The PDK used here is IHP SG13G2 with a modified .lib file: the timing, capacitance and power values were changed, while the .lef, .gds and wire RC files are unchanged. All results below are for the modified .lib, and differ from what the original PDK gives.

## src/rtl/code_lock_pkg.sv

```systemverilog
`default_nettype none
// ============================================================================
//  Module   : code_lock_pkg
//  Brief    : Shared types and helpers for the keypad code lock: FSM state
//             encoding, counter-width helper and digit-slice position helper.
//  Revision : 1.0  initial release
// ============================================================================
package code_lock_pkg;

  // Lock FSM states
  typedef enum logic [1:0] {
    ST_ENTRY   = 2'd0,
    ST_PASS    = 2'd1,
    ST_FAIL    = 2'd2,
    ST_LOCKOUT = 2'd3
  } state_t;

  // Bits needed to hold values 0..max_val, never less than one bit
  function automatic int cnt_width(input int max_val);
    return (max_val < 1) ? 1 : $clog2(max_val + 1);
  endfunction

  // LSB position of digit idx in a packed code; digit 0 is the MS digit
  function automatic int digit_lsb(input int idx, input int digits, input int digit_w);
    return (digits - 1 - idx) * digit_w;
  endfunction

endpackage
`default_nettype wire

```

## src/rtl/code_lock_fsm_if.sv

```systemverilog
`default_nettype none
// ============================================================================
//  Module   : code_lock_fsm_if
//  Brief    : Keypad / code / result bundle between the debouncer side
//             (master) and the code lock FSM (slave).
//  Revision : 1.0  initial release
// ============================================================================
interface code_lock_fsm_if
  import code_lock_pkg::*;
#(
  parameter int DIGITS    = 4,
  parameter int DIGIT_W   = 2,
  parameter int MAX_FAILS = 3
);

  localparam int c_fc_w = cnt_width(MAX_FAILS);

  logic [DIGITS*DIGIT_W-1:0] code;
  logic [DIGIT_W-1:0]        key;
  logic                      key_valid;
  logic                      pass;
  logic                      fail;
  logic                      locked;
  logic [c_fc_w-1:0]         fail_cnt;
  logic                      timeout;

  modport master (
    output code, key, key_valid,
    input  pass, fail, locked, fail_cnt, timeout
  );

  modport slave (
    input  code, key, key_valid,
    output pass, fail, locked, fail_cnt, timeout
  );

endinterface
`default_nettype wire

```

## src/rtl/cl_cycle_timer.sv

```systemverilog
`default_nettype none
// ============================================================================
//  Module   : cl_cycle_timer
//  Brief    : Loadable down-counter. Counts down while enabled and stops at
//             zero; done is high whenever the count is zero.
//  Revision : 1.0  initial release
// ============================================================================
module cl_cycle_timer #(
  parameter int WIDTH = 8
) (
  input  wire             clk,
  input  wire             clr,
  input  wire             load,
  input  wire [WIDTH-1:0] load_val,
  input  wire             en,
  output logic            done
);

  logic [WIDTH-1:0] r_count;

  // Load has priority over counting; the count saturates at zero
  always_ff @(posedge clk or posedge clr) begin
    if (clr) begin
      r_count <= '0;
    end else if (load) begin
      r_count <= load_val;
    end else if (en && (r_count != '0)) begin
      r_count <= r_count - 1'b1;
    end
  end

  assign done = (r_count == '0);

endmodule
`default_nettype wire

```

## src/rtl/code_lock_fsm.sv

```systemverilog
`default_nettype none
// ============================================================================
//  Module   : code_lock_fsm
//  Brief    : Parametrised keypad code lock. Compares a strobed digit sequence
//             against a switch-set code, pulses pass/fail after the full
//             sequence, and locks out input after MAX_FAILS consecutive fails.
//             Optional partial-entry idle timeout: ENTRY_TIMEOUT_EN.
//  Revision : 1.0  initial release
// ============================================================================
module code_lock_fsm
  import code_lock_pkg::*;
#(
  parameter int DIGITS      = 4,
  parameter int DIGIT_W     = 2,
  parameter int MAX_FAILS   = 3,
  parameter int LOCKOUT_CYC = 1000,
  parameter int TIMEOUT_CYC = 500
) (
  input  wire             clk,
  input  wire             clr,
  code_lock_fsm_if.slave  bus
);

  localparam int c_idx_w  = cnt_width(DIGITS - 1);
  localparam int c_fc_w   = cnt_width(MAX_FAILS);
  localparam int c_lock_w = cnt_width(LOCKOUT_CYC - 1);

  localparam logic [c_idx_w-1:0]  c_last_idx  = c_idx_w'(DIGITS - 1);
  localparam logic [c_fc_w-1:0]   c_max_fails = c_fc_w'(MAX_FAILS);
  localparam logic [c_lock_w-1:0] c_lock_load = c_lock_w'(LOCKOUT_CYC - 1);

  state_t              r_state;
  logic [c_idx_w-1:0]  r_idx;
  logic                r_err;
  logic                r_pass;
  logic                r_fail;
  logic                r_locked;
  logic                r_timeout;
  logic [c_fc_w-1:0]   r_fail_cnt;

  logic [DIGIT_W-1:0]  w_digit;
  logic                w_match;
  logic                w_last;
  logic                w_at_max;
  logic                w_take;
  logic                w_lock_load;
  logic                w_lock_en;
  logic                w_lock_done;
  logic                w_idle_expire;

  // Expected digit for the current position, taken from the live code input
  assign w_digit  = bus.code[digit_lsb(int'(r_idx), DIGITS, DIGIT_W) +: DIGIT_W];
  assign w_match  = (bus.key == w_digit);
  assign w_last   = (r_idx == c_last_idx);
  assign w_at_max = (r_fail_cnt == c_max_fails);

  // A key is accepted in ENTRY and in the PASS/FAIL result cycle, except when
  // that FAIL is the one heading into lockout
  assign w_take = bus.key_valid &&
                  ((r_state == ST_ENTRY) || (r_state == ST_PASS) ||
                   ((r_state == ST_FAIL) && !w_at_max));

  assign w_lock_load = (r_state == ST_FAIL) && w_at_max;
  assign w_lock_en   = (r_state == ST_LOCKOUT);

  // Lockout duration: loaded with LOCKOUT_CYC-1 so locked stays high for
  // exactly LOCKOUT_CYC cycles including the zero-count cycle
  cl_cycle_timer #(
    .WIDTH    (c_lock_w)
  ) u_lock_timer (
    .clk      (clk),
    .clr      (clr),
    .load     (w_lock_load),
    .load_val (c_lock_load),
    .en       (w_lock_en),
    .done     (w_lock_done)
  );

`ifdef ENTRY_TIMEOUT_EN
  localparam int c_idle_w = cnt_width(TIMEOUT_CYC - 1);
  localparam logic [c_idle_w-1:0] c_idle_load = c_idle_w'(TIMEOUT_CYC - 1);

  logic w_idle_en;
  logic w_idle_done;

  // Idle cycles only count while a partial entry is pending
  assign w_idle_en = (r_state == ST_ENTRY) && (r_idx != '0) && !bus.key_valid;

  // Reloaded on every accepted key; expiry is the TIMEOUT_CYC-th idle cycle
  cl_cycle_timer #(
    .WIDTH    (c_idle_w)
  ) u_idle_timer (
    .clk      (clk),
    .clr      (clr),
    .load     (w_take),
    .load_val (c_idle_load),
    .en       (w_idle_en),
    .done     (w_idle_done)
  );

  assign w_idle_expire = w_idle_en && w_idle_done;
`else
  // Feature compiled out: a partial entry waits indefinitely
  assign w_idle_expire = (TIMEOUT_CYC < 0) && 1'b0;
`endif

  // Lock FSM with registered pulse outputs and failure counter
  always_ff @(posedge clk or posedge clr) begin
    if (clr) begin
      r_state    <= ST_ENTRY;
      r_idx      <= '0;
      r_err      <= 1'b0;
      r_pass     <= 1'b0;
      r_fail     <= 1'b0;
      r_locked   <= 1'b0;
      r_timeout  <= 1'b0;
      r_fail_cnt <= '0;
    end else begin
      r_pass    <= 1'b0;
      r_fail    <= 1'b0;
      r_timeout <= 1'b0;
      if (w_take) begin
        if (w_last) begin
          r_idx <= '0;
          r_err <= 1'b0;
          if (!r_err && w_match) begin
            r_state    <= ST_PASS;
            r_pass     <= 1'b1;
            r_fail_cnt <= '0;
          end else begin
            r_state    <= ST_FAIL;
            r_fail     <= 1'b1;
            r_fail_cnt <= r_fail_cnt + 1'b1;
          end
        end else begin
          r_idx   <= r_idx + 1'b1;
          r_err   <= r_err | ~w_match;
          r_state <= ST_ENTRY;
        end
      end else begin
        case (r_state)
          ST_ENTRY: begin
            if (w_idle_expire) begin
              r_idx     <= '0;
              r_err     <= 1'b0;
              r_timeout <= 1'b1;
            end
          end
          ST_PASS: begin
            r_state <= ST_ENTRY;
          end
          ST_FAIL: begin
            if (w_at_max) begin
              r_state  <= ST_LOCKOUT;
              r_locked <= 1'b1;
            end else begin
              r_state <= ST_ENTRY;
            end
          end
          ST_LOCKOUT: begin
            if (w_lock_done) begin
              r_state    <= ST_ENTRY;
              r_locked   <= 1'b0;
              r_fail_cnt <= '0;
            end
          end
          default: begin
            r_state <= ST_ENTRY;
          end
        endcase
      end
    end
  end

  assign bus.pass     = r_pass;
  assign bus.fail     = r_fail;
  assign bus.locked   = r_locked;
  assign bus.fail_cnt = r_fail_cnt;
  assign bus.timeout  = r_timeout;

endmodule
`default_nettype wire

```

## src/flat_wrapper.sv

```systemverilog
// flat-port wrapper written by rule: the top's interface ports become plain ports
module code_lock_fsm_flat import code_lock_pkg::*;
#(
  parameter int DIGITS      = 4,
  parameter int DIGIT_W     = 2,
  parameter int MAX_FAILS   = 3,
  parameter int LOCKOUT_CYC = 1000,
  parameter int TIMEOUT_CYC = 500
)
  (clk, clr, bus_code, bus_key, bus_key_valid, bus_pass, bus_fail, bus_locked, bus_fail_cnt, bus_timeout);
  code_lock_fsm_if #(.DIGITS(DIGITS), .DIGIT_W(DIGIT_W), .MAX_FAILS(MAX_FAILS)) bus_i ();
  input  wire clk;
  input  wire clr;
  input wire logic [$bits(bus_i.code)-1:0] bus_code;
  input wire logic [$bits(bus_i.key)-1:0] bus_key;
  input wire logic [$bits(bus_i.key_valid)-1:0] bus_key_valid;
  output wire logic [$bits(bus_i.pass)-1:0] bus_pass;
  output wire logic [$bits(bus_i.fail)-1:0] bus_fail;
  output wire logic [$bits(bus_i.locked)-1:0] bus_locked;
  output wire logic [$bits(bus_i.fail_cnt)-1:0] bus_fail_cnt;
  output wire logic [$bits(bus_i.timeout)-1:0] bus_timeout;
  assign bus_i.code = bus_code;
  assign bus_i.key = bus_key;
  assign bus_i.key_valid = bus_key_valid;
  assign bus_pass = bus_i.pass;
  assign bus_fail = bus_i.fail;
  assign bus_locked = bus_i.locked;
  assign bus_fail_cnt = bus_i.fail_cnt;
  assign bus_timeout = bus_i.timeout;
  code_lock_fsm #(.DIGITS(DIGITS), .DIGIT_W(DIGIT_W), .MAX_FAILS(MAX_FAILS), .LOCKOUT_CYC(LOCKOUT_CYC), .TIMEOUT_CYC(TIMEOUT_CYC)) u_core (.clk(clk), .clr(clr), .bus(bus_i));
endmodule
```

## config.mk

```make
export PLATFORM = ihp-sg13g2
export DESIGN_NAME = code_lock_fsm_flat
export DESIGN_NICKNAME = d
export VERILOG_FILES = /design/src/rtl/code_lock_pkg.sv /design/src/rtl/code_lock_fsm_if.sv /design/src/rtl/cl_cycle_timer.sv /design/src/rtl/code_lock_fsm.sv /design/src/flat_wrapper.sv
export SDC_FILE = /design/constraint.sdc
export NUM_CORES = 1
export LEC_CHECK = 0
export BUFFER_PORTS_ARGS = -buffer_cell sg13g2_buf_2
export CORE_AREA = 25 25 88 91
export CTS_BUF_LIST = sg13g2_buf_8
export DETAILED_ROUTE_END_ITERATION = 8
export DIE_AREA = 0 0 113 116
export LIB_FILES = /design/modified/sg13g2_stdcell_typ_1p20V_25C.lib
export PLACE_DENSITY = 0.84
export SETUP_SLACK_MARGIN = 0.5
export SLEW_MARGIN = 0
export SYNTH_ARGS = -nofsm -noshare
export SYNTH_HDL_FRONTEND = slang
export SYNTH_SLANG_ARGS = --single-unit
```

## constraint.sdc

```tcl
create_clock -name clk -period 1.2 [get_ports clk]
set_clock_uncertainty 0.2 [all_clocks]
set_input_delay 0.3 -clock clk [delete_from_list [all_inputs] [get_ports clk]]
set_output_delay 0.3 -clock clk [all_outputs]
set_load 0.05 [all_outputs]
```

## ihp-sg13g2_excerpts/config.mk

```make
# Some lines of ihp-sg13g2/config.mk
# A value set with ?= is a default, which the design's own settings replace.
export DONT_USE_CELLS += \
sg13g2_lgcp_1 \
sg13g2_sighold \
sg13g2_slgcp_1 \
sg13g2_dfrbp_2
export CORE_MARGIN ?= 17.5
export PLACE_DENSITY ?= 0.65
export MIN_ROUTING_LAYER    ?= Metal2
export MAX_ROUTING_LAYER    ?= Metal5
```

## ihp-sg13g2_excerpts/tech.lef

```lef
# Some lines of ihp-sg13g2/lef/sg13g2_tech.lef
LAYER Metal2
  TYPE ROUTING ;
  DIRECTION VERTICAL ;
  PITCH 0.48 ;
  WIDTH 0.20 ;
END Metal2
LAYER Metal3
  TYPE ROUTING ;
  DIRECTION HORIZONTAL ;
  PITCH 0.42 ;
  WIDTH 0.20 ;
END Metal3
LAYER Metal4
  TYPE ROUTING ;
  DIRECTION VERTICAL ;
  PITCH 0.48 ;
  WIDTH 0.20 ;
END Metal4
LAYER Metal5
  TYPE ROUTING ;
  DIRECTION HORIZONTAL ;
  PITCH 0.42 ;
  WIDTH 0.20 ;
END Metal5
# Some lines of ihp-sg13g2/lef/sg13g2_stdcell.lef
SITE CoreSite
  CLASS CORE ;
  SIZE 0.48 BY 3.78 ;
END CoreSite
```

## ihp-sg13g2_excerpts/setRC.tcl

```tcl
# Some lines of ihp-sg13g2/setRC.tcl
# Resistance in kohm and capacitance in pF, per um of wire. Final timing uses extracted values instead.
set_layer_rc -layer Metal2 -resistance 2.53519E-03 -capacitance 1.69121E-04
set_layer_rc -layer Metal3 -resistance 1.54329E-03 -capacitance 1.82832E-04
set_layer_rc -layer Metal4 -resistance 6.31424E-04 -capacitance 1.66454E-04
set_layer_rc -layer Metal5 -resistance 6.84051E-04 -capacitance 8.57431E-05
set_wire_rc -signal -resistance 2.07259E-03 -capacitance 1.73072E-04
set_wire_rc -clock -resistance 2.48603E-03 -capacitance 1.44812E-04
```

## ihp-sg13g2_excerpts/modified/cells.lib

```liberty
/* Modified .lib (not the original IHP SG13G2 values) */
/* Excerpt of the modified library that the flow read. It holds, for a selection of cell families,
   the type with the most total area after synthesis of the first run. It also covers part of the
   worst setup path after layout of the first run. Delay tables are given for some arcs of that
   path, cut to the rows and columns near its slews and loads. Of an arc's conditions, only those
   that set its delay on the path are kept. The other tables are samples, cut to their first index
   points. Everything else is left out. */
/* /design/modified/sg13g2_stdcell_typ_1p20V_25C.lib (modified) */
library (sg13g2_stdcell_typ_1p20V_25C) {
  delay_model : table_lookup;
  capacitive_load_unit (1,pf);
  leakage_power_unit : "1pW";
  time_unit : "1ns";
  voltage_unit : "1V";
  input_threshold_pct_fall : 50;
  input_threshold_pct_rise : 50;
  nom_voltage : 1.2;
  output_threshold_pct_fall : 50;
  output_threshold_pct_rise : 50;
  slew_lower_threshold_pct_fall : 20;
  slew_lower_threshold_pct_rise : 20;
  slew_upper_threshold_pct_fall : 80;
  slew_upper_threshold_pct_rise : 80;
  power_lut_template (POWER_7x7ds1) {
    variable_1 : input_transition_time;
    variable_2 : total_output_net_capacitance;
  }
  lu_table_template (TIMING_DELAY_7x7ds1) {
    variable_1 : input_net_transition;
    variable_2 : total_output_net_capacitance;
  }
  power_lut_template (passive_POWER_7x1ds1) {
    variable_1 : input_transition_time;
  }
  cell (sg13g2_a21o_1) {
    area : 12.7008;
    cell_leakage_power : 126.637;
    pin (X) {
      direction : "output";
      function : "((A1*A2)+B1)";
      max_capacitance : 0.3;
    }
    pin (A1) {
      direction : "input";
      capacitance : 0.00217406;
    }
    pin (A2) {
      direction : "input";
      capacitance : 0.00224587;
    }
    pin (B1) {
      direction : "input";
      capacitance : 0.0021053;
    }
  }
  cell (sg13g2_a221oi_1) {
    area : 14.5152;
    pin (Y) {
      direction : "output";
      function : "!((A1*A2)+(B1*B2)+C1)";
      max_capacitance : 0.3;
      timing () {
        related_pin : "B2";
        timing_sense : negative_unate;
        timing_type : combinational;
        when : "(A1 * !A2 * B1 * !C1)";
        cell_rise (TIMING_DELAY_7x7ds1) {
          index_1 ("0.0186, 0.0966, 0.174, 0.3294");
          index_2 ("0.001, 0.0234, 0.039");
          values ( \
            "0.095529, 0.273141, 0.395296", \
            "0.121278, 0.300455, 0.422907", \
            "0.140165, 0.324263, 0.446864", \
            "0.169153, 0.37023, 0.49508" \
          );
        }
      }
    }
    pin (A1) {
      direction : "input";
      capacitance : 0.00237324;
    }
    pin (A2) {
      direction : "input";
      capacitance : 0.00240198;
    }
    pin (B1) {
      direction : "input";
      capacitance : 0.00233962;
    }
    pin (B2) {
      direction : "input";
      capacitance : 0.00241647;
    }
    pin (C1) {
      direction : "input";
      capacitance : 0.00228472;
    }
  }
  cell (sg13g2_and2_1) {
    area : 9.072;
    cell_leakage_power : 110.088;
    pin (X) {
      direction : "output";
      function : "(A*B)";
      max_capacitance : 0.3;
      timing () {
        related_pin : "A";
        timing_sense : positive_unate;
        timing_type : combinational;
        cell_rise (TIMING_DELAY_7x7ds1) {
          index_1 ("0.0186, 0.0966, 0.174");
          index_2 ("0.001, 0.0234, 0.039");
          values ( \
            "0.0881757, 0.179659, 0.237784", \
            "0.130988, 0.223766, 0.28179", \
            "0.159083, 0.252959, 0.311284" \
          );
        }
      }
    }
    pin (A) {
      direction : "input";
      capacitance : 0.00195777;
    }
    pin (B) {
      direction : "input";
      capacitance : 0.00195281;
    }
  }
  cell (sg13g2_buf_8) {
    area : 23.5872;
    cell_leakage_power : 443.322;
    pin (X) {
      direction : "output";
      function : "A";
      max_capacitance : 2.4;
      timing () {
        related_pin : "A";
        timing_sense : positive_unate;
        timing_type : combinational;
        cell_rise (TIMING_DELAY_7x7ds1) {
          index_1 ("0.0186, 0.0966, 0.174");
          index_2 ("0.001, 0.1872, 0.312");
          values ( \
            "0.0737489, 0.169899, 0.227803", \
            "0.123656, 0.221357, 0.279065", \
            "0.156124, 0.256418, 0.314002" \
          );
        }
      }
    }
    pin (A) {
      direction : "input";
      capacitance : 0.00779486;
    }
  }
  cell (sg13g2_dfrbpq_1) {
    area : 48.9888;
    cell_leakage_power : 495.201;
    pin (Q) {
      direction : "output";
      function : "IQ";
      max_capacitance : 0.3;
    }
    pin (CLK) {
      direction : "input";
      capacitance : 0.00290816;
      internal_power () {
        rise_power (passive_POWER_7x1ds1) {
          index_1 ("0.0186, 0.0966, 0.174");
          values ( \
            "0.0140294, 0.0135388, 0.0135724" \
          );
        }
      }
    }
    pin (D) {
      direction : "input";
      capacitance : 0.0014906;
    }
    pin (RESET_B) {
      direction : "input";
      capacitance : 0.00534099;
    }
    ff (IQ,IQN) {
      clear : "RESET_B'";
      clocked_on : "CLK";
      next_state : "D";
    }
  }
  cell (sg13g2_dfrbpq_2) {
    area : 50.8032;
    pin (Q) {
      direction : "output";
      function : "IQ";
      max_capacitance : 0.6;
      timing () {
        related_pin : "CLK";
        timing_sense : non_unate;
        timing_type : rising_edge;
        cell_rise (TIMING_DELAY_7x7ds1) {
          index_1 ("0.0186, 0.0966");
          index_2 ("0.001, 0.0468, 0.078");
          values ( \
            "0.135658, 0.193788, 0.229071", \
            "0.166073, 0.224196, 0.259452" \
          );
        }
      }
    }
    pin (CLK) {
      direction : "input";
      capacitance : 0.00291801;
    }
    pin (D) {
      direction : "input";
      capacitance : 0.00149444;
    }
    pin (RESET_B) {
      direction : "input";
      capacitance : 0.00538726;
    }
    ff (IQ,IQN) {
      clear : "RESET_B'";
      clocked_on : "CLK";
      next_state : "D";
    }
  }
  cell (sg13g2_inv_1) {
    area : 5.4432;
    cell_leakage_power : 32.7617;
    pin (Y) {
      direction : "output";
      function : "!(A)";
      max_capacitance : 0.3;
      timing () {
        related_pin : "A";
        timing_sense : negative_unate;
        timing_type : combinational;
        cell_rise (TIMING_DELAY_7x7ds1) {
          index_1 ("0.0186, 0.0966, 0.174");
          index_2 ("0.001, 0.0234");
          values ( \
            "0.0246776, 0.101876", \
            "0.0478001, 0.152855", \
            "0.0593512, 0.193236" \
          );
        }
      }
    }
    pin (A) {
      direction : "input";
      capacitance : 0.00312552;
    }
  }
  cell (sg13g2_mux2_1) {
    area : 18.144;
    cell_leakage_power : 251.266;
    pin (X) {
      direction : "output";
      function : "(!S*A0)+(S*A1)";
      max_capacitance : 0.3;
      timing () {
        related_pin : "A0";
        timing_sense : positive_unate;
        timing_type : combinational;
        cell_rise (TIMING_DELAY_7x7ds1) {
          index_1 ("0.0966, 0.174, 0.3294, 0.6408");
          index_2 ("0.001, 0.0234");
          values ( \
            "0.117227, 0.189858", \
            "0.141965, 0.215511", \
            "0.177668, 0.252682", \
            "0.227132, 0.308518" \
          );
        }
      }
      internal_power () {
        related_pin : "S";
        rise_power (POWER_7x7ds1) {
          index_1 ("0.0186, 0.0966");
          index_2 ("0.001, 0.0234, 0.039");
          values ( \
            "0.00680758, 0.00709303, 0.00711365", \
            "0.00673907, 0.00701005, 0.00705385" \
          );
        }
      }
    }
    pin (A0) {
      direction : "input";
      capacitance : 0.00225225;
    }
    pin (A1) {
      direction : "input";
      capacitance : 0.00233653;
    }
    pin (S) {
      direction : "input";
      capacitance : 0.00409075;
    }
  }
  cell (sg13g2_mux4_1) {
    area : 38.1024;
    pin (X) {
      direction : "output";
      function : "(A0*(!S0*!S1))+(A1*(S0*!S1))+(A2*(!S0*S1))+(A3*(S0*S1))";
      max_capacitance : 0.3;
      timing () {
        related_pin : "S0";
        timing_sense : negative_unate;
        timing_type : combinational;
        when : "(A2 * !A3 * S1)";
        cell_fall (TIMING_DELAY_7x7ds1) {
          index_1 ("0.0186, 0.0966");
          index_2 ("0.001, 0.0234");
          values ( \
            "0.202628, 0.28681", \
            "0.243805, 0.32784" \
          );
        }
      }
    }
    pin (A0) {
      direction : "input";
      capacitance : 0.00225374;
    }
    pin (A1) {
      direction : "input";
      capacitance : 0.00223539;
    }
    pin (A2) {
      direction : "input";
      capacitance : 0.00225265;
    }
    pin (A3) {
      direction : "input";
      capacitance : 0.00230268;
    }
    pin (S0) {
      direction : "input";
      capacitance : 0.00668151;
    }
    pin (S1) {
      direction : "input";
      capacitance : 0.00406462;
    }
  }
  cell (sg13g2_nand2_1) {
    area : 7.2576;
    cell_leakage_power : 44.6851;
    pin (Y) {
      direction : "output";
      function : "!(A*B)";
      max_capacitance : 0.3;
      timing () {
        related_pin : "A";
        timing_sense : negative_unate;
        timing_type : combinational;
        cell_rise (TIMING_DELAY_7x7ds1) {
          index_1 ("0.0186, 0.0966");
          index_2 ("0.001, 0.0234, 0.039");
          values ( \
            "0.0179472, 0.0686196, 0.102776", \
            "0.0345274, 0.102315, 0.13769" \
          );
        }
      }
    }
    pin (A) {
      direction : "input";
      capacitance : 0.00225103;
    }
    pin (B) {
      direction : "input";
      capacitance : 0.00232293;
    }
  }
  cell (sg13g2_nor2_1) {
    area : 7.2576;
    cell_leakage_power : 60.5342;
    pin (Y) {
      direction : "output";
      function : "!(A+B)";
      max_capacitance : 0.3;
      timing () {
        related_pin : "A";
        timing_sense : negative_unate;
        timing_type : combinational;
        cell_rise (TIMING_DELAY_7x7ds1) {
          index_1 ("0.0186, 0.0966, 0.174");
          index_2 ("0.001, 0.0234");
          values ( \
            "0.0482401, 0.198855", \
            "0.0754522, 0.234646", \
            "0.0902382, 0.265875" \
          );
        }
      }
    }
    pin (A) {
      direction : "input";
      capacitance : 0.00291905;
    }
    pin (B) {
      direction : "input";
      capacitance : 0.0028023;
    }
  }
  cell (sg13g2_o21ai_1) {
    area : 9.072;
    cell_leakage_power : 69.652;
    pin (Y) {
      direction : "output";
      function : "!((A1+A2)*B1)";
      max_capacitance : 0.3;
      timing () {
        related_pin : "A1";
        timing_sense : negative_unate;
        timing_type : combinational;
        cell_rise (TIMING_DELAY_7x7ds1) {
          index_1 ("0.0186, 0.0966, 0.174");
          index_2 ("0.001, 0.0234");
          values ( \
            "0.0768677, 0.257171", \
            "0.109651, 0.294437", \
            "0.130967, 0.32633" \
          );
        }
      }
    }
    pin (A1) {
      direction : "input";
      capacitance : 0.00316926;
    }
    pin (A2) {
      direction : "input";
      capacitance : 0.00314016;
    }
    pin (B1) {
      direction : "input";
      capacitance : 0.00301705;
    }
  }
  cell (sg13g2_or4_1) {
    area : 14.5152;
    cell_leakage_power : 91.8407;
    pin (X) {
      direction : "output";
      function : "(A+B+C+D)";
      max_capacitance : 0.3;
      timing () {
        related_pin : "A";
        timing_sense : positive_unate;
        timing_type : combinational;
        cell_rise (TIMING_DELAY_7x7ds1) {
          index_1 ("0.0186, 0.0966, 0.174");
          index_2 ("0.001, 0.0234");
          values ( \
            "0.089166, 0.181092", \
            "0.146032, 0.237756", \
            "0.185327, 0.278681" \
          );
        }
      }
    }
    pin (A) {
      direction : "input";
      capacitance : 0.00201852;
    }
    pin (B) {
      direction : "input";
      capacitance : 0.00194778;
    }
    pin (C) {
      direction : "input";
      capacitance : 0.00192222;
    }
    pin (D) {
      direction : "input";
      capacitance : 0.00185819;
    }
  }
  cell (sg13g2_tielo) {
    area : 7.2576;
    cell_leakage_power : 59.005;
    pin (L_LO) {
      direction : "output";
      function : "0";
    }
  }
  cell (sg13g2_xnor2_1) {
    area : 14.5152;
    cell_leakage_power : 192.819;
    pin (Y) {
      direction : "output";
      function : "!(A^B)";
      max_capacitance : 0.3;
      timing () {
        related_pin : "B";
        timing_sense : positive_unate;
        timing_type : combinational;
        when : "A";
        cell_fall (TIMING_DELAY_7x7ds1) {
          index_1 ("0.0186, 0.0966");
          index_2 ("0.001, 0.0234");
          values ( \
            "0.0963995, 0.218675", \
            "0.139304, 0.264812" \
          );
        }
      }
      internal_power () {
        related_pin : "B";
        rise_power (POWER_7x7ds1) {
          index_1 ("0.0186, 0.0966");
          index_2 ("0.001, 0.0234, 0.039");
          values ( \
            "0.00890922, 0.00887219, 0.00867007", \
            "0.00853157, 0.00870813, 0.00866523" \
          );
        }
      }
    }
    pin (A) {
      direction : "input";
      capacitance : 0.00640884;
    }
    pin (B) {
      direction : "input";
      capacitance : 0.00580067;
    }
  }
}
```

# results with the modified .lib
# ---- After elaboration in Yosys (flattened, before gate mapping)
# Cells that the tools add are included.
dict set report op_classes {
  n_eq_ne 10
  bitwise_logic 3
  addsub 4
  n_reduce_logical 20
  shift 1
  mux 25
}
# cell n
set ops {}
lappend ops {{$shiftx 8x32->2} 1}
lappend ops {{$mux 2} 11}
lappend ops {{$mux 10} 2}
lappend ops {{$logic_not 10->1} 1}
lappend ops {{$mux 1} 10}
lappend ops {{$reduce_bool 10->1} 1}
lappend ops {{$sub 10x1->10 const B} 1}
lappend ops {{$eq 2x2->1 const B} 4}
lappend ops {{$reduce_bool 2->1} 4}
lappend ops {{$ne 2x1->1 const B} 3}
lappend ops {{$pmux 2 s3} 1}
lappend ops {{$logic_and 1x1->1} 5}
lappend ops {{$add 2x1->2 const B} 2}
lappend ops {{$reduce_and 4->1} 1}
lappend ops {{$reduce_bool 4->1} 1}
lappend ops {{$ne 3x1->1 const B} 1}
lappend ops {{$reduce_and 3->1} 1}
lappend ops {{$sub 2x2->3 const A} 1}
lappend ops {{$eq 2x1->1 const B} 1}
lappend ops {{$eq 2x2->1} 1}
lappend ops {{$logic_not 1->1} 2}
lappend ops {{$logic_not 2->1} 1}
lappend ops {{$logic_or 1x1->1} 2}
lappend ops {{$not 1->1} 2}
lappend ops {{3 further kinds} 3}
dict set report totals {
  reg_bits 20
  out_inout_bits 6
  elab_cells 71
  inputBits 13
}

# ---- Logic depth before layout (Yosys ltp)
# Gate-level depths: netlist of the first run.
dict set report depth {
  depth_word 7
  depth_mapped 6
  ltp_nobuf 5
}

# ---- By module
# Synthesis of the first run repeated with hierarchy kept, for this count alone.
dict set report unflattened {
  hier_cells 132
  area_unflattened_um2 2102.5
}
# module n_inst seq_area_each_um2 cells_per_inst area_each_um2
set modules_own_cells {}
lappend modules_own_cells {cl_cycle_timer 1 489.9 75 1126.5}
lappend modules_own_cells {code_lock_fsm 1 489.9 57 976.1}

# ---- Worst setup path before layout of the first run
# OpenSTA, ideal clock, no wires.
dict set report synth_path {
  path_kind {input to register}
  from {in bus_code[1]}
  to {reg u_core.r_fail_cnt[1], in the netlist u_core.bus.fail_cnt[1]}
  setup_ns 0.101
  required_ns 0.899
  t_arrival_ns 0.940
  path_slack_ns -0.041
  cell_stages 4
  path_buffers 0
  path_cell_list {mux4_1 -> xnor2_1 -> a221oi_1 -> or3_1}
}
dict set report synth_via {
  elab_chain_len 6
}
# item line
set synth_lines {}
lappend synth_lines {{start: declaration} flat_wrapper.sv:14} ;# input wire logic [$bits(bus_i.code)-1:0] bus_code;
lappend synth_lines {{$shiftx 8x32->2} code_lock_fsm.sv:52} ;# assign w_digit = bus.code[digit_lsb(int'(r_idx), DIGITS, DIGIT_W) +: DIGIT_W];
lappend synth_lines {{$eq 2x2->1} code_lock_fsm.sv:53} ;# assign w_match = (bus.key == w_digit);
lappend synth_lines {{$logic_and 1x1->1} code_lock_fsm.sv:126} ;# if (!r_err && w_match) begin
lappend synth_lines {{$mux 2} code_lock_fsm.sv:126}
lappend synth_lines {{$mux 2} code_lock_fsm.sv:123} ;# if (w_last) begin
lappend synth_lines {{$mux 2} code_lock_fsm.sv:122} ;# if (w_take) begin
lappend synth_lines {{end signal: assignment} code_lock_fsm.sv:133} ;# r_fail_cnt <= r_fail_cnt + 1'b1;
lappend synth_lines {{end: declaration} code_lock_fsm.sv:39} ;# logic [c_fc_w-1:0] r_fail_cnt;
# No other way between the ends. The select of a mux whose other input is x is not followed.
# A chain may end at the register's enable or synchronous reset.

# ---- Final worst setup path of the first run
dict set report layout_path {
  from {reg u_core.r_idx[0]}
  to {reg u_core.r_fail_cnt[0], in the netlist u_core.bus.fail_cnt[0]}
}
dict set report layout_via {
  elab_chain_len 7
  word_cells_on_any_way 10
  cone_classes {add/sub: 1; eq/ne: 3; shift: 1; mux: 3; reduce/logical: 2}
}
# item line
set layout_lines {}
lappend layout_lines {{start: declaration} code_lock_fsm.sv:33} ;# logic [c_idx_w-1:0] r_idx;
lappend layout_lines {{start signal: assignment} code_lock_fsm.sv:136} ;# r_idx <= r_idx + 1'b1;
lappend layout_lines {{$sub 2x2->3} code_lock_pkg.sv:25} ;# return (digits - 1 - idx) * digit_w;
lappend layout_lines {{$shiftx 8x32->2} code_lock_fsm.sv:52}
lappend layout_lines {{$eq 2x2->1} code_lock_fsm.sv:53}
lappend layout_lines {{$logic_and 1x1->1} code_lock_fsm.sv:126}
lappend layout_lines {{$mux 2} code_lock_fsm.sv:126}
lappend layout_lines {{$mux 2} code_lock_fsm.sv:123}
lappend layout_lines {{$mux 2} code_lock_fsm.sv:122}
# Several ways; a longest one is shown, not always the timed one. The select of a mux whose other input is x is not followed.

# ---- Use of the excerpt's cells after synthesis of the first run
# lib_cell n total_area_um2
set synth_cell_usage {}
lappend synth_cell_usage {dfrbpq_1 20 979.8}
lappend synth_cell_usage {mux2_1 4 72.6}
lappend synth_cell_usage {xnor2_1 5 72.6}
lappend synth_cell_usage {nand2_1 9 65.3}
lappend synth_cell_usage {a21o_1 4 50.8}
lappend synth_cell_usage {a221oi_1 3 43.5}
lappend synth_cell_usage {inv_1 8 43.5}
lappend synth_cell_usage {or4_1 3 43.5}
lappend synth_cell_usage {mux4_1 1 38.1}
lappend synth_cell_usage {and2_1 4 36.3}
lappend synth_cell_usage {nor2_1 5 36.3}
lappend synth_cell_usage {o21ai_1 4 36.3}
lappend synth_cell_usage {buf_8 1 23.6}
lappend synth_cell_usage {tielo 1 7.3}
lappend synth_cell_usage {{other types (16)} 38 402.8}
lappend synth_cell_usage {{all cells} 110 1952.3}

# ---- Worst setup path after layout of the first run, arc by arc
# With extracted wires. A load is pins plus wire; the timer also models wire resistance, so a delay can differ from the table's value at that load.
dict set report layout_launch {
  path_kind {register to register}
  launch_clock_arrival_ns 0.1864
}
# lib_cell pins edges input_wire_delay_ns input_slew_ns load_cap_pF arc_delay_ns t_out_ns
set layout_path_arcs {}
lappend layout_path_arcs {dfrbpq_2 {CLK -> Q} {rise -> rise} 0.0000 0.0349 0.0231 0.1698 0.3563}
lappend layout_path_arcs {mux4_1 {S0 -> X} {rise -> fall} 0.0005 0.0476 0.0064 0.2382 0.5950}
lappend layout_path_arcs {xnor2_1 {B -> Y} {fall -> fall} 0.0000 0.0492 0.0164 0.1982 0.7932}
lappend layout_path_arcs {a221oi_1 {B2 -> Y} {fall -> rise} 0.0001 0.1527 0.0132 0.2340 1.0273}
lappend layout_path_arcs {mux2_1 {A0 -> X} {rise -> rise} 0.0002 0.2030 0.0029 0.1550 1.1824}
dict set report layout_capture {
  t_arrival_ns 1.1824
  required_ns 1.0911
  path_slack_ns -0.0913
}

# results with the modified .lib
==> parameters.txt, run 1 <==
Parameter                              Value

STA
  Max transition margin    0.910
  Worst hold margin    ~0.09 ns
  Setup violators final    9
  Post-route worst setup slack    -0.0913 ns
  Max Clock Freq    774 MHz
  Final total negative setup slack    -0.389 ns
  Post-route clock period utilization    1.08
  RSZ-0062 raised after global routing    yes
  Post-layout min period    1.29 ns
  Transition time at the pin with the least slew margin    0.224 ns
  Final Hold Violating Endpoints    0
  Number of max-fanout violations in the final report    0
  Slew Viols, Final    0

Floorplanning
  Die area    13100 um^2
  Width of the chip    113 um
  Cell Rows    17
  Initial Util    0.487
  Die height    116 um
  I/O pin count    19
  Total core area    4010 um^2
  Tap cells    0

Global route
  First-pass GRT wire length    6420 um
  Largest net degree at the start of global routing    9
  Via count of the first global-routing pass    ~1000
  Gr ovfl total    0
  Total track usage    0.0439
  Number of antenna violations at the first check in global routing    0

Worst hold path
  Number of cells on the worst hold path    2
  End of the worst hold path    u_core.u_lock_timer.r_count[2]
  Type of the most critical hold path    register to register
  Hold Startpoint    u_core.u_lock_timer.r_count[2]

Layout
  Commonest non-fill, non-tap cells in the layout    26 x buf_1, 17 x buf_2, 16 x dfrbpq_2
  Share of final-layout standard cells stronger than drive strength 1    0.386
  Count of nets after finishing    around 180
  Diode count    0
  Final Non-Filler Cells    166
  P&R area growth vs syn    45.2%
  Most common cell after layout, fill and taps aside    buf_1
  Fraction of the core area covered by cells at the end of the flow    0.707

Place
  Placed cells    about 150
  Minimum setup slack after placement    -0.204 ns
  Global placement routability congestion    roughly 0.52
  Post-detailed-placement half-perimeter wirelength    2900 um
  Port Buffers    17

Synthesis
  Cell accounting for the most synthesized area    dfrbpq_1
  Main synth FF type    dfrbpq_1
  Warning count from the yosys run    1
  Count of distinct cell types in the synthesized netlist    30
  Portion of synthesized cell area occupied by the leading cell type    0.502
  Synthesized flop and latch total    20
  Post-synthesis sequential area ratio    0.502
  Synth area leaders    dfrbpq_1 50%, mux2_1 3.7%, xnor2_1 3.7%, nand2_1 3.3%, a21o_1 2.6%
  Netlist Area Pre-Place    1950 um^2
  Post-Syn Area per Cell    between 15 and 20 um^2
  Cells after synthesis    110
  Post-Synthesis Net Count    123

Run
  Maximum capacitance violations    0

CTS
  Number of H-tree branching levels    2
  Clock-pin slew on the worst setup and hold paths    0.04 ns
  TritonCTS Buffers    5
  Clk buf depth    2
  Clock Tree Root    buf_8
  Clock Sinks    20
  CTS tree    done
  Clock insertion delay at the later pin of the skew report    0.19 ns

Pwr
  Part of the total power dissipated in the clock network    0.154
  Leakage power summed over all cells    87.8 nW
  Switching share of power    0.228
  Logic gate share of total power    0.299
  Net Sw Power    0.741 mW
  Power density of the placed cells    1150 nW/um^2
  Share of power burned in registers    0.547
  P_int    2.51 mW
  Worst voltage drop across the vdd grid    ~15 mV

Route
  Via density    5.91
  Average routed wire per standard cell    between 20 and 25 um
  Router iterations before antenna repair    4
  Total number of vias    981
  Total wire length    3820 um
  Remaining design rule violation count    0
  First DRT Iteration DRCs    106
  Antenna-violating nets left    0

Outcome
  Run status    finished, violations left
  Failing checks    setup timing

Setup path
  Type of element capturing the critical path    register
  Worst Reg2Reg Path Length in Cells    4
  Endpoint of the lowest-slack register-to-register path    u_core.bus.fail_cnt[0]
  Top fanout value on the critical path    5
  R2R Setup Slk    -0.09 ns
  WP data arrival    1.18 ns
  Start of the worst register-to-register path    u_core.r_idx[0]
  Category of the most critical setup path    register to register
  Startpoint Class    register
  Data required time at the worst endpoint    1.09 ns
flip-flops by register name (all words and copies together) (netlist names):
signal and flops:
u_core.bus.fail 1, u_core.bus.fail_cnt 2, u_core.bus.locked 1, u_core.bus.pass 1
u_core.r_err 1, u_core.r_idx 2, u_core.r_state 2, u_core.u_lock_timer.r_count 10
layout make-up:
cell class | count | area [um^2]
fill | 190 | 1180
sequential | 20 | 1010
multi-input combinational | 78 | 953
timing repair buffer | 51 | 675
clock buffer | 5 | 118
inverter | 8 | 56.2
clock inverter | 3 | 16.3
tie | 1 | 7.26
what timing repair did:
| item | in CTS | in global routing |
|---|---|---|
| setup buffers | 6 | 3 |
| setup endpoints to repair | 40 | 25 |
| hold endpoints to repair | 0 | 0 |
| gates resized for setup | 31 | 9 |
| hold buffers | 0 | 0 |
| pin swaps | 15 | 10 |
layer usage:
layer | vias to the layer above | share of wire | track usage | wire (um)
Metal1 | 514 | - | - | -
Metal5 | - | 0 | 0 | 0
Metal2 | 437 | 0.57 | 0.120 | 2190
Metal4 | 0 | 0.047 | 0.00211 | 178
Metal3 | 30 | 0.38 | 0.0602 | 1460
per-stage QoR:
step           instance area (um^2)  total power, mW
6_report                       2830             3.26
3_3_place_gp                   2340             2.43
2_1_floorplan                  2010             2.20
5_1_grt                        2830             3.41
3_5_place_dp                   2340             2.48
4_1_cts                        2800             3.21
critical path, cell delays in order (launching register included):
cell	delay (ns)
dfrbpq_2	0.17
mux4_1	0.24
xnor2_1	0.20
a221oi_1	0.23
mux2_1	0.15
cells in the mapped netlist (all sizes together) (2+ instances only):
master	n
dfrbpq	20
nand2	10
inv	8
a21oi	5
nand3	5
nor2	5
nor3	5
xnor2	5
a21o	4
and2	4
mux2	4
nand4	4
o21ai	4
or2	4
a221oi	3
buf	3
or4	3
nand2b	2
nand3b	2
nor4	2
or3	2
xor2	2
power groups by stage:
stage	sequential, mW	combinational [mW]	clock, mW
final	1.78	0.975	0.500
after global routing	1.81	1.06	0.542
after CTS	1.77	0.928	0.509
after detailed placement	1.74	0.738	0
after global placement	1.73	0.693	0
after floorplan	1.78	0.416	0
worst max path at each step:
stage / start / end / slack, ns / cells after the start
global placement: bus_code[1] / u_core.bus.fail_cnt[0] / -0.16 / 5
CTS: u_core.r_idx[0] / u_core.bus.fail_cnt[0] / -0.04 / 4
floorplan: bus_code[1] / u_core.bus.fail_cnt[1] / -0.04 / 4
global route: u_core.r_idx[0] / u_core.bus.fail_cnt[0] / -0.15 / 4
finish: u_core.r_idx[0] / u_core.bus.fail_cnt[0] / -0.09 / 4
detailed placement: bus_code[2] / u_core.bus.fail_cnt[0] / -0.20 / 6
cell families (layout without fill, tap and decap cells):
| kind of cell | after synthesis | in the layout | share of synthesized area |
|---|---|---|---|
| AO/OA/AOI/OAI | 17 | 17 | 0.0957 |
| AND/OR/NAND/NOR | 49 | 49 | 0.248 |
| flip-flops | 20 | 20 | 0.502 |
| other | 1 | 1 | 0.00372 |
| XOR/XNOR | 7 | 7 | 0.0520 |
| multiplexers | 5 | 5 | 0.0567 |
| buffers and inverters | 11 | 67 | 0.0418 |
Note: power is estimated with default switching activity, not from simulation.
==> inputs of run 2 (changes only) <==
--- a/config.mk
+++ b/config.mk
@@ -6,12 +6,12 @@
 export NUM_CORES = 1
 export LEC_CHECK = 0
 export BUFFER_PORTS_ARGS = -buffer_cell sg13g2_buf_2
-export CORE_AREA = 25 25 88 91
+export CORE_AREA = 22 22 85 88
 export CTS_BUF_LIST = sg13g2_buf_8
 export DETAILED_ROUTE_END_ITERATION = 8
-export DIE_AREA = 0 0 113 116
+export DIE_AREA = 0 0 107 110
 export LIB_FILES = /design/modified/sg13g2_stdcell_typ_1p20V_25C.lib
-export PLACE_DENSITY = 0.84
+export PLACE_DENSITY = 0.76
 export SETUP_SLACK_MARGIN = 0.5
 export SLEW_MARGIN = 0
 export SYNTH_ARGS = -nofsm -noshare
# results with the modified .lib
==> run 2 against run 1 <==
Net effect: the run still ends with setup timing unresolved; combinational power increased by 8%; global-route usage up 0.70 points; clock power grew 1%; register-to-register slack barely moved; cell count rose by 1.8%; worst setup slack improved by 0.010 ns; hold slack got worse by 0.0023 ns; die area is 10% lower; critical path depth up 1; non-clock buffer count up 3; largest power group unchanged; highest routed layer unchanged.
==> parameters.txt, run 2 (synthesis results as in run 1) <==
Parameter                              Value

STA
  Slew Viols, Final    0 (unchanged)
  Post-layout min period    1.28 ns (was 1.29 ns)
  Worst hold margin    0.0856 ns (was 0.0879 ns)
  Transition time at the pin with the least slew margin    0.224 ns (about the same)
  Post-route clock period utilization    1.07 (was 1.08)
  Post-route worst setup slack    -0.0810 ns (was -0.0913 ns)
  Setup violators final    8 (was 9)
  Number of max-fanout violations in the final report    0 (unchanged)
  RSZ-0062 raised after global routing    yes (unchanged)
  Max Clock Freq    781 MHz (was 774 MHz)
  Max transition margin    0.911 (was 0.910)
  Final Hold Violating Endpoints    0 (unchanged)

Layout
  Count of nets after finishing    181 (was 178)
  Summed area of non-filler cells in the final layout    2930 um^2 (was 2830 um^2)
  Final Non-Filler Cells    169 (was 166)
  Commonest non-fill, non-tap cells in the layout    26 x buf_1, 16 x buf_2, 13 x dfrbpq_2 (was 26 x buf_1, 17 x buf_2, 16 x dfrbpq_2)
  Flip-flop count of the largest register, all copies and words added    10 (unchanged)
  Fillers    161 (was 190)
  Largest register by flop count    u_core.u_lock_timer.r_count (unchanged)
  Share of final-layout standard cells stronger than drive strength 1    0.396 (was 0.386)
  P&R area growth vs syn    50.2% (was 45.2%)
  Most common cell after layout, fill and taps aside    buf_1 (unchanged)
  Diode count    0 (unchanged)

Route
  Antenna-violating nets left    0 (unchanged)
  First DRT Iteration DRCs    102 (was 106)
  Router iterations before antenna repair    4 (unchanged)
  Max layer used    Metal4 (unchanged)
  Via density    6.07 (was 5.91)
  Metal3 WL post-DR    1490 um (was 1460 um)
  Remaining design rule violation count    0 (unchanged)
  Average routed wire per standard cell    24.1 um (was 23.0 um)
  DR WL Metal4    310 um (was 178 um)
  Total routed wire length on the Metal2 layer    2280 um (was 2190 um)
  Total wire length    4080 um (was 3820 um)
  Total number of vias    1026 (was 981)

Worst hold path
  Type of the most critical hold path    register to register (unchanged)
  Number of cells on the worst hold path    1 (was 2)

Place
  Port Buffers    17 (unchanged)
  Placed cells    145 (was 149)
  Total cell area at the placement stage    2310 um^2 (was 2340 um^2)
  Minimum setup slack after placement    -0.225 ns (was -0.204 ns)
  Global placement routability congestion    0.536 (was 0.518)
  Post-detailed-placement half-perimeter wirelength    2820 um (was 2900 um)

Setup path
  Largest incremental delay on the critical path    0.23 ns (was 0.24 ns)
  Library cell appearing most often on the critical path    mux2_1
  Worst Reg2Reg Path Length in Cells    5 (was 4)
  Cells traversed along the worst timing path    mux2_1 > or4_1 > nand4_1 > a221oi_1 > mux2_1 (was mux4_1 > xnor2_1 > a221oi_1 > mux2_1)
  CP Buf/Inv Count    0 (unchanged)
  Top fanout value on the critical path    5 (unchanged)
  Type of element capturing the critical path    register (unchanged)
  Category of the most critical setup path    register to register (unchanged)
  Delay-heaviest family, CP    multiplexers (unchanged)
  Number of logic stages on the critical path including buffering    5 (was 4)
  WP data arrival    1.17 ns (was 1.18 ns)
  Data required time at the worst endpoint    1.09 ns (about the same)
  Startpoint Class    register (unchanged)
  Critical path's slowest cell    a221oi_1 (was mux4_1)

Pwr
  Leakage power summed over all cells    90.8 nW (was 87.8 nW)
  Logic gate share of total power    0.315 (was 0.299)
  Switching share of power    0.236 (was 0.228)
  Part of the total power dissipated in the clock network    0.152 (was 0.154)
  P_int    2.54 mW (was 2.51 mW)
  Worst voltage drop across the vdd grid    7.99 mV (was 14.8 mV)
  Power density of the placed cells    1130 nW/um^2 (was 1150 nW/um^2)
  Share of power burned in registers    0.533 (was 0.547)
  Net Sw Power    0.783 mW (was 0.741 mW)

CTS
  Clock Tree Root    buf_8 (unchanged)
  Clk buf depth    2 (unchanged)
  Number of H-tree branching levels    2 (unchanged)
  Clock insertion delay at the later pin of the skew report    0.19 ns (about the same)
  CTS tree    done (unchanged)
  Clock Sinks    20 (unchanged)
  Clock-pin slew on the worst setup and hold paths    0.03 ns (was 0.04 ns)
  TritonCTS Buffers    5 (unchanged)

Floorplanning
  Die height    110 um (was 116 um)
  Cell Rows    17 (unchanged)
  Total core area    4040 um^2 (was 4010 um^2)
  Initial Util    0.483 (was 0.487)
  Tap cells    0 (unchanged)
  Die area    11800 um^2 (was 13100 um^2)
  I/O pin count    19 (unchanged)
  Width of the chip    107 um (was 113 um)

Global route
  First-pass GRT wire length    6390 um (was 6420 um)
  Largest net degree at the start of global routing    9 (unchanged)
  Total track usage    0.0509 (was 0.0439)
  Number of antenna violations at the first check in global routing    0 (unchanged)
  Via count of the first global-routing pass    968 (was 1010)
  Gr ovfl total    0 (unchanged)

Outcome
  Run status    finished, violations left (unchanged)
  Failing checks    setup timing (unchanged)

Run
  Maximum capacitance violations    0 (unchanged)
==> run 2: area by class of cell <==
class / count / area, um^2 / share of cell area
Sequential cell: 20 / 1000 / 0.342
Multi-Input combinational cell: 78 / 960 / 0.327
Timing Repair Buffer: 54 / 769 / 0.262
Clock buffer: 5 / 118 / 0.0402
Inverter: 8 / 58.1 / 0.0198
Clock inverter: 3 / 16.3 / 0.00557
Tie cell: 1 / 7.26 / 0.00248
==> run 2: worst register-to-register path, stage by stage (launching register included) <==
cell	delay, ns
dfrbpq_2	0.17
mux2_1	0.15
or4_1	0.10
nand4_1	0.19
a221oi_1	0.23
mux2_1	0.15
==> run 2: metal layers <==
layer   up-vias  GRT usage
Metal5        -          0
Metal4        0    0.00286
Metal1      524          -
Metal2      448      0.144
Metal3       54     0.0662
==> run 2: final timing paths <==
kind	startpoint	to	slack [ns]
worst min register to register	u_core.u_lock_timer.r_count[9]	u_core.u_lock_timer.r_count[9]	0.09
min in group asynchronous	clr	u_core.u_lock_timer.r_count[4]	0.13
worst max register to register	u_core.r_idx[1]	u_core.bus.fail_cnt[0]	-0.08
max in group asynchronous	clr	u_core.u_lock_timer.r_count[9]	0.54
worst min-delay path	u_core.u_lock_timer.r_count[9]	u_core.u_lock_timer.r_count[9]	0.09
worst max-delay path	u_core.r_idx[1]	u_core.bus.fail_cnt[0]	-0.08
==> run 2: per-stage QoR <==
stage / setup TNS, ns / power, mW / utilization
2_1_floorplan: -0.0781 / 2.20 / -
5_1_grt: -0.936 / 3.47 / 0.726
4_1_cts: -0.237 / 3.23 / 0.700
3_3_place_gp: -0.874 / 2.42 / 0.573
3_5_place_dp: -1.22 / 2.47 / 0.573
6_report: -0.275 / 3.32 / 0.726
==> run 2: power groups by stage <==
| stage | combinational, mW | sequential [mW] | clock, mW |
|---|---|---|---|
| after floorplan | 0.416 | 1.78 | 0 |
| after global placement | 0.689 | 1.73 | 0 |
| after detailed placement | 0.720 | 1.75 | 0 |
| after CTS | 0.947 | 1.77 | 0.511 |
| after global routing | 1.14 | 1.79 | 0.537 |
| final | 1.05 | 1.77 | 0.505 |
==> run 2: what timing repair did <==
| item | 4_1_cts | 5_1_grt |
|---|---|---|
| pin swaps | 16 | 15 |
| setup endpoints to repair | 41 | 25 |
| cloned | 0 | 0 |
| resized for setup | 35 | 10 |
| setup buffers | 9 | 7 |
| hold buffers | 0 | 0 |
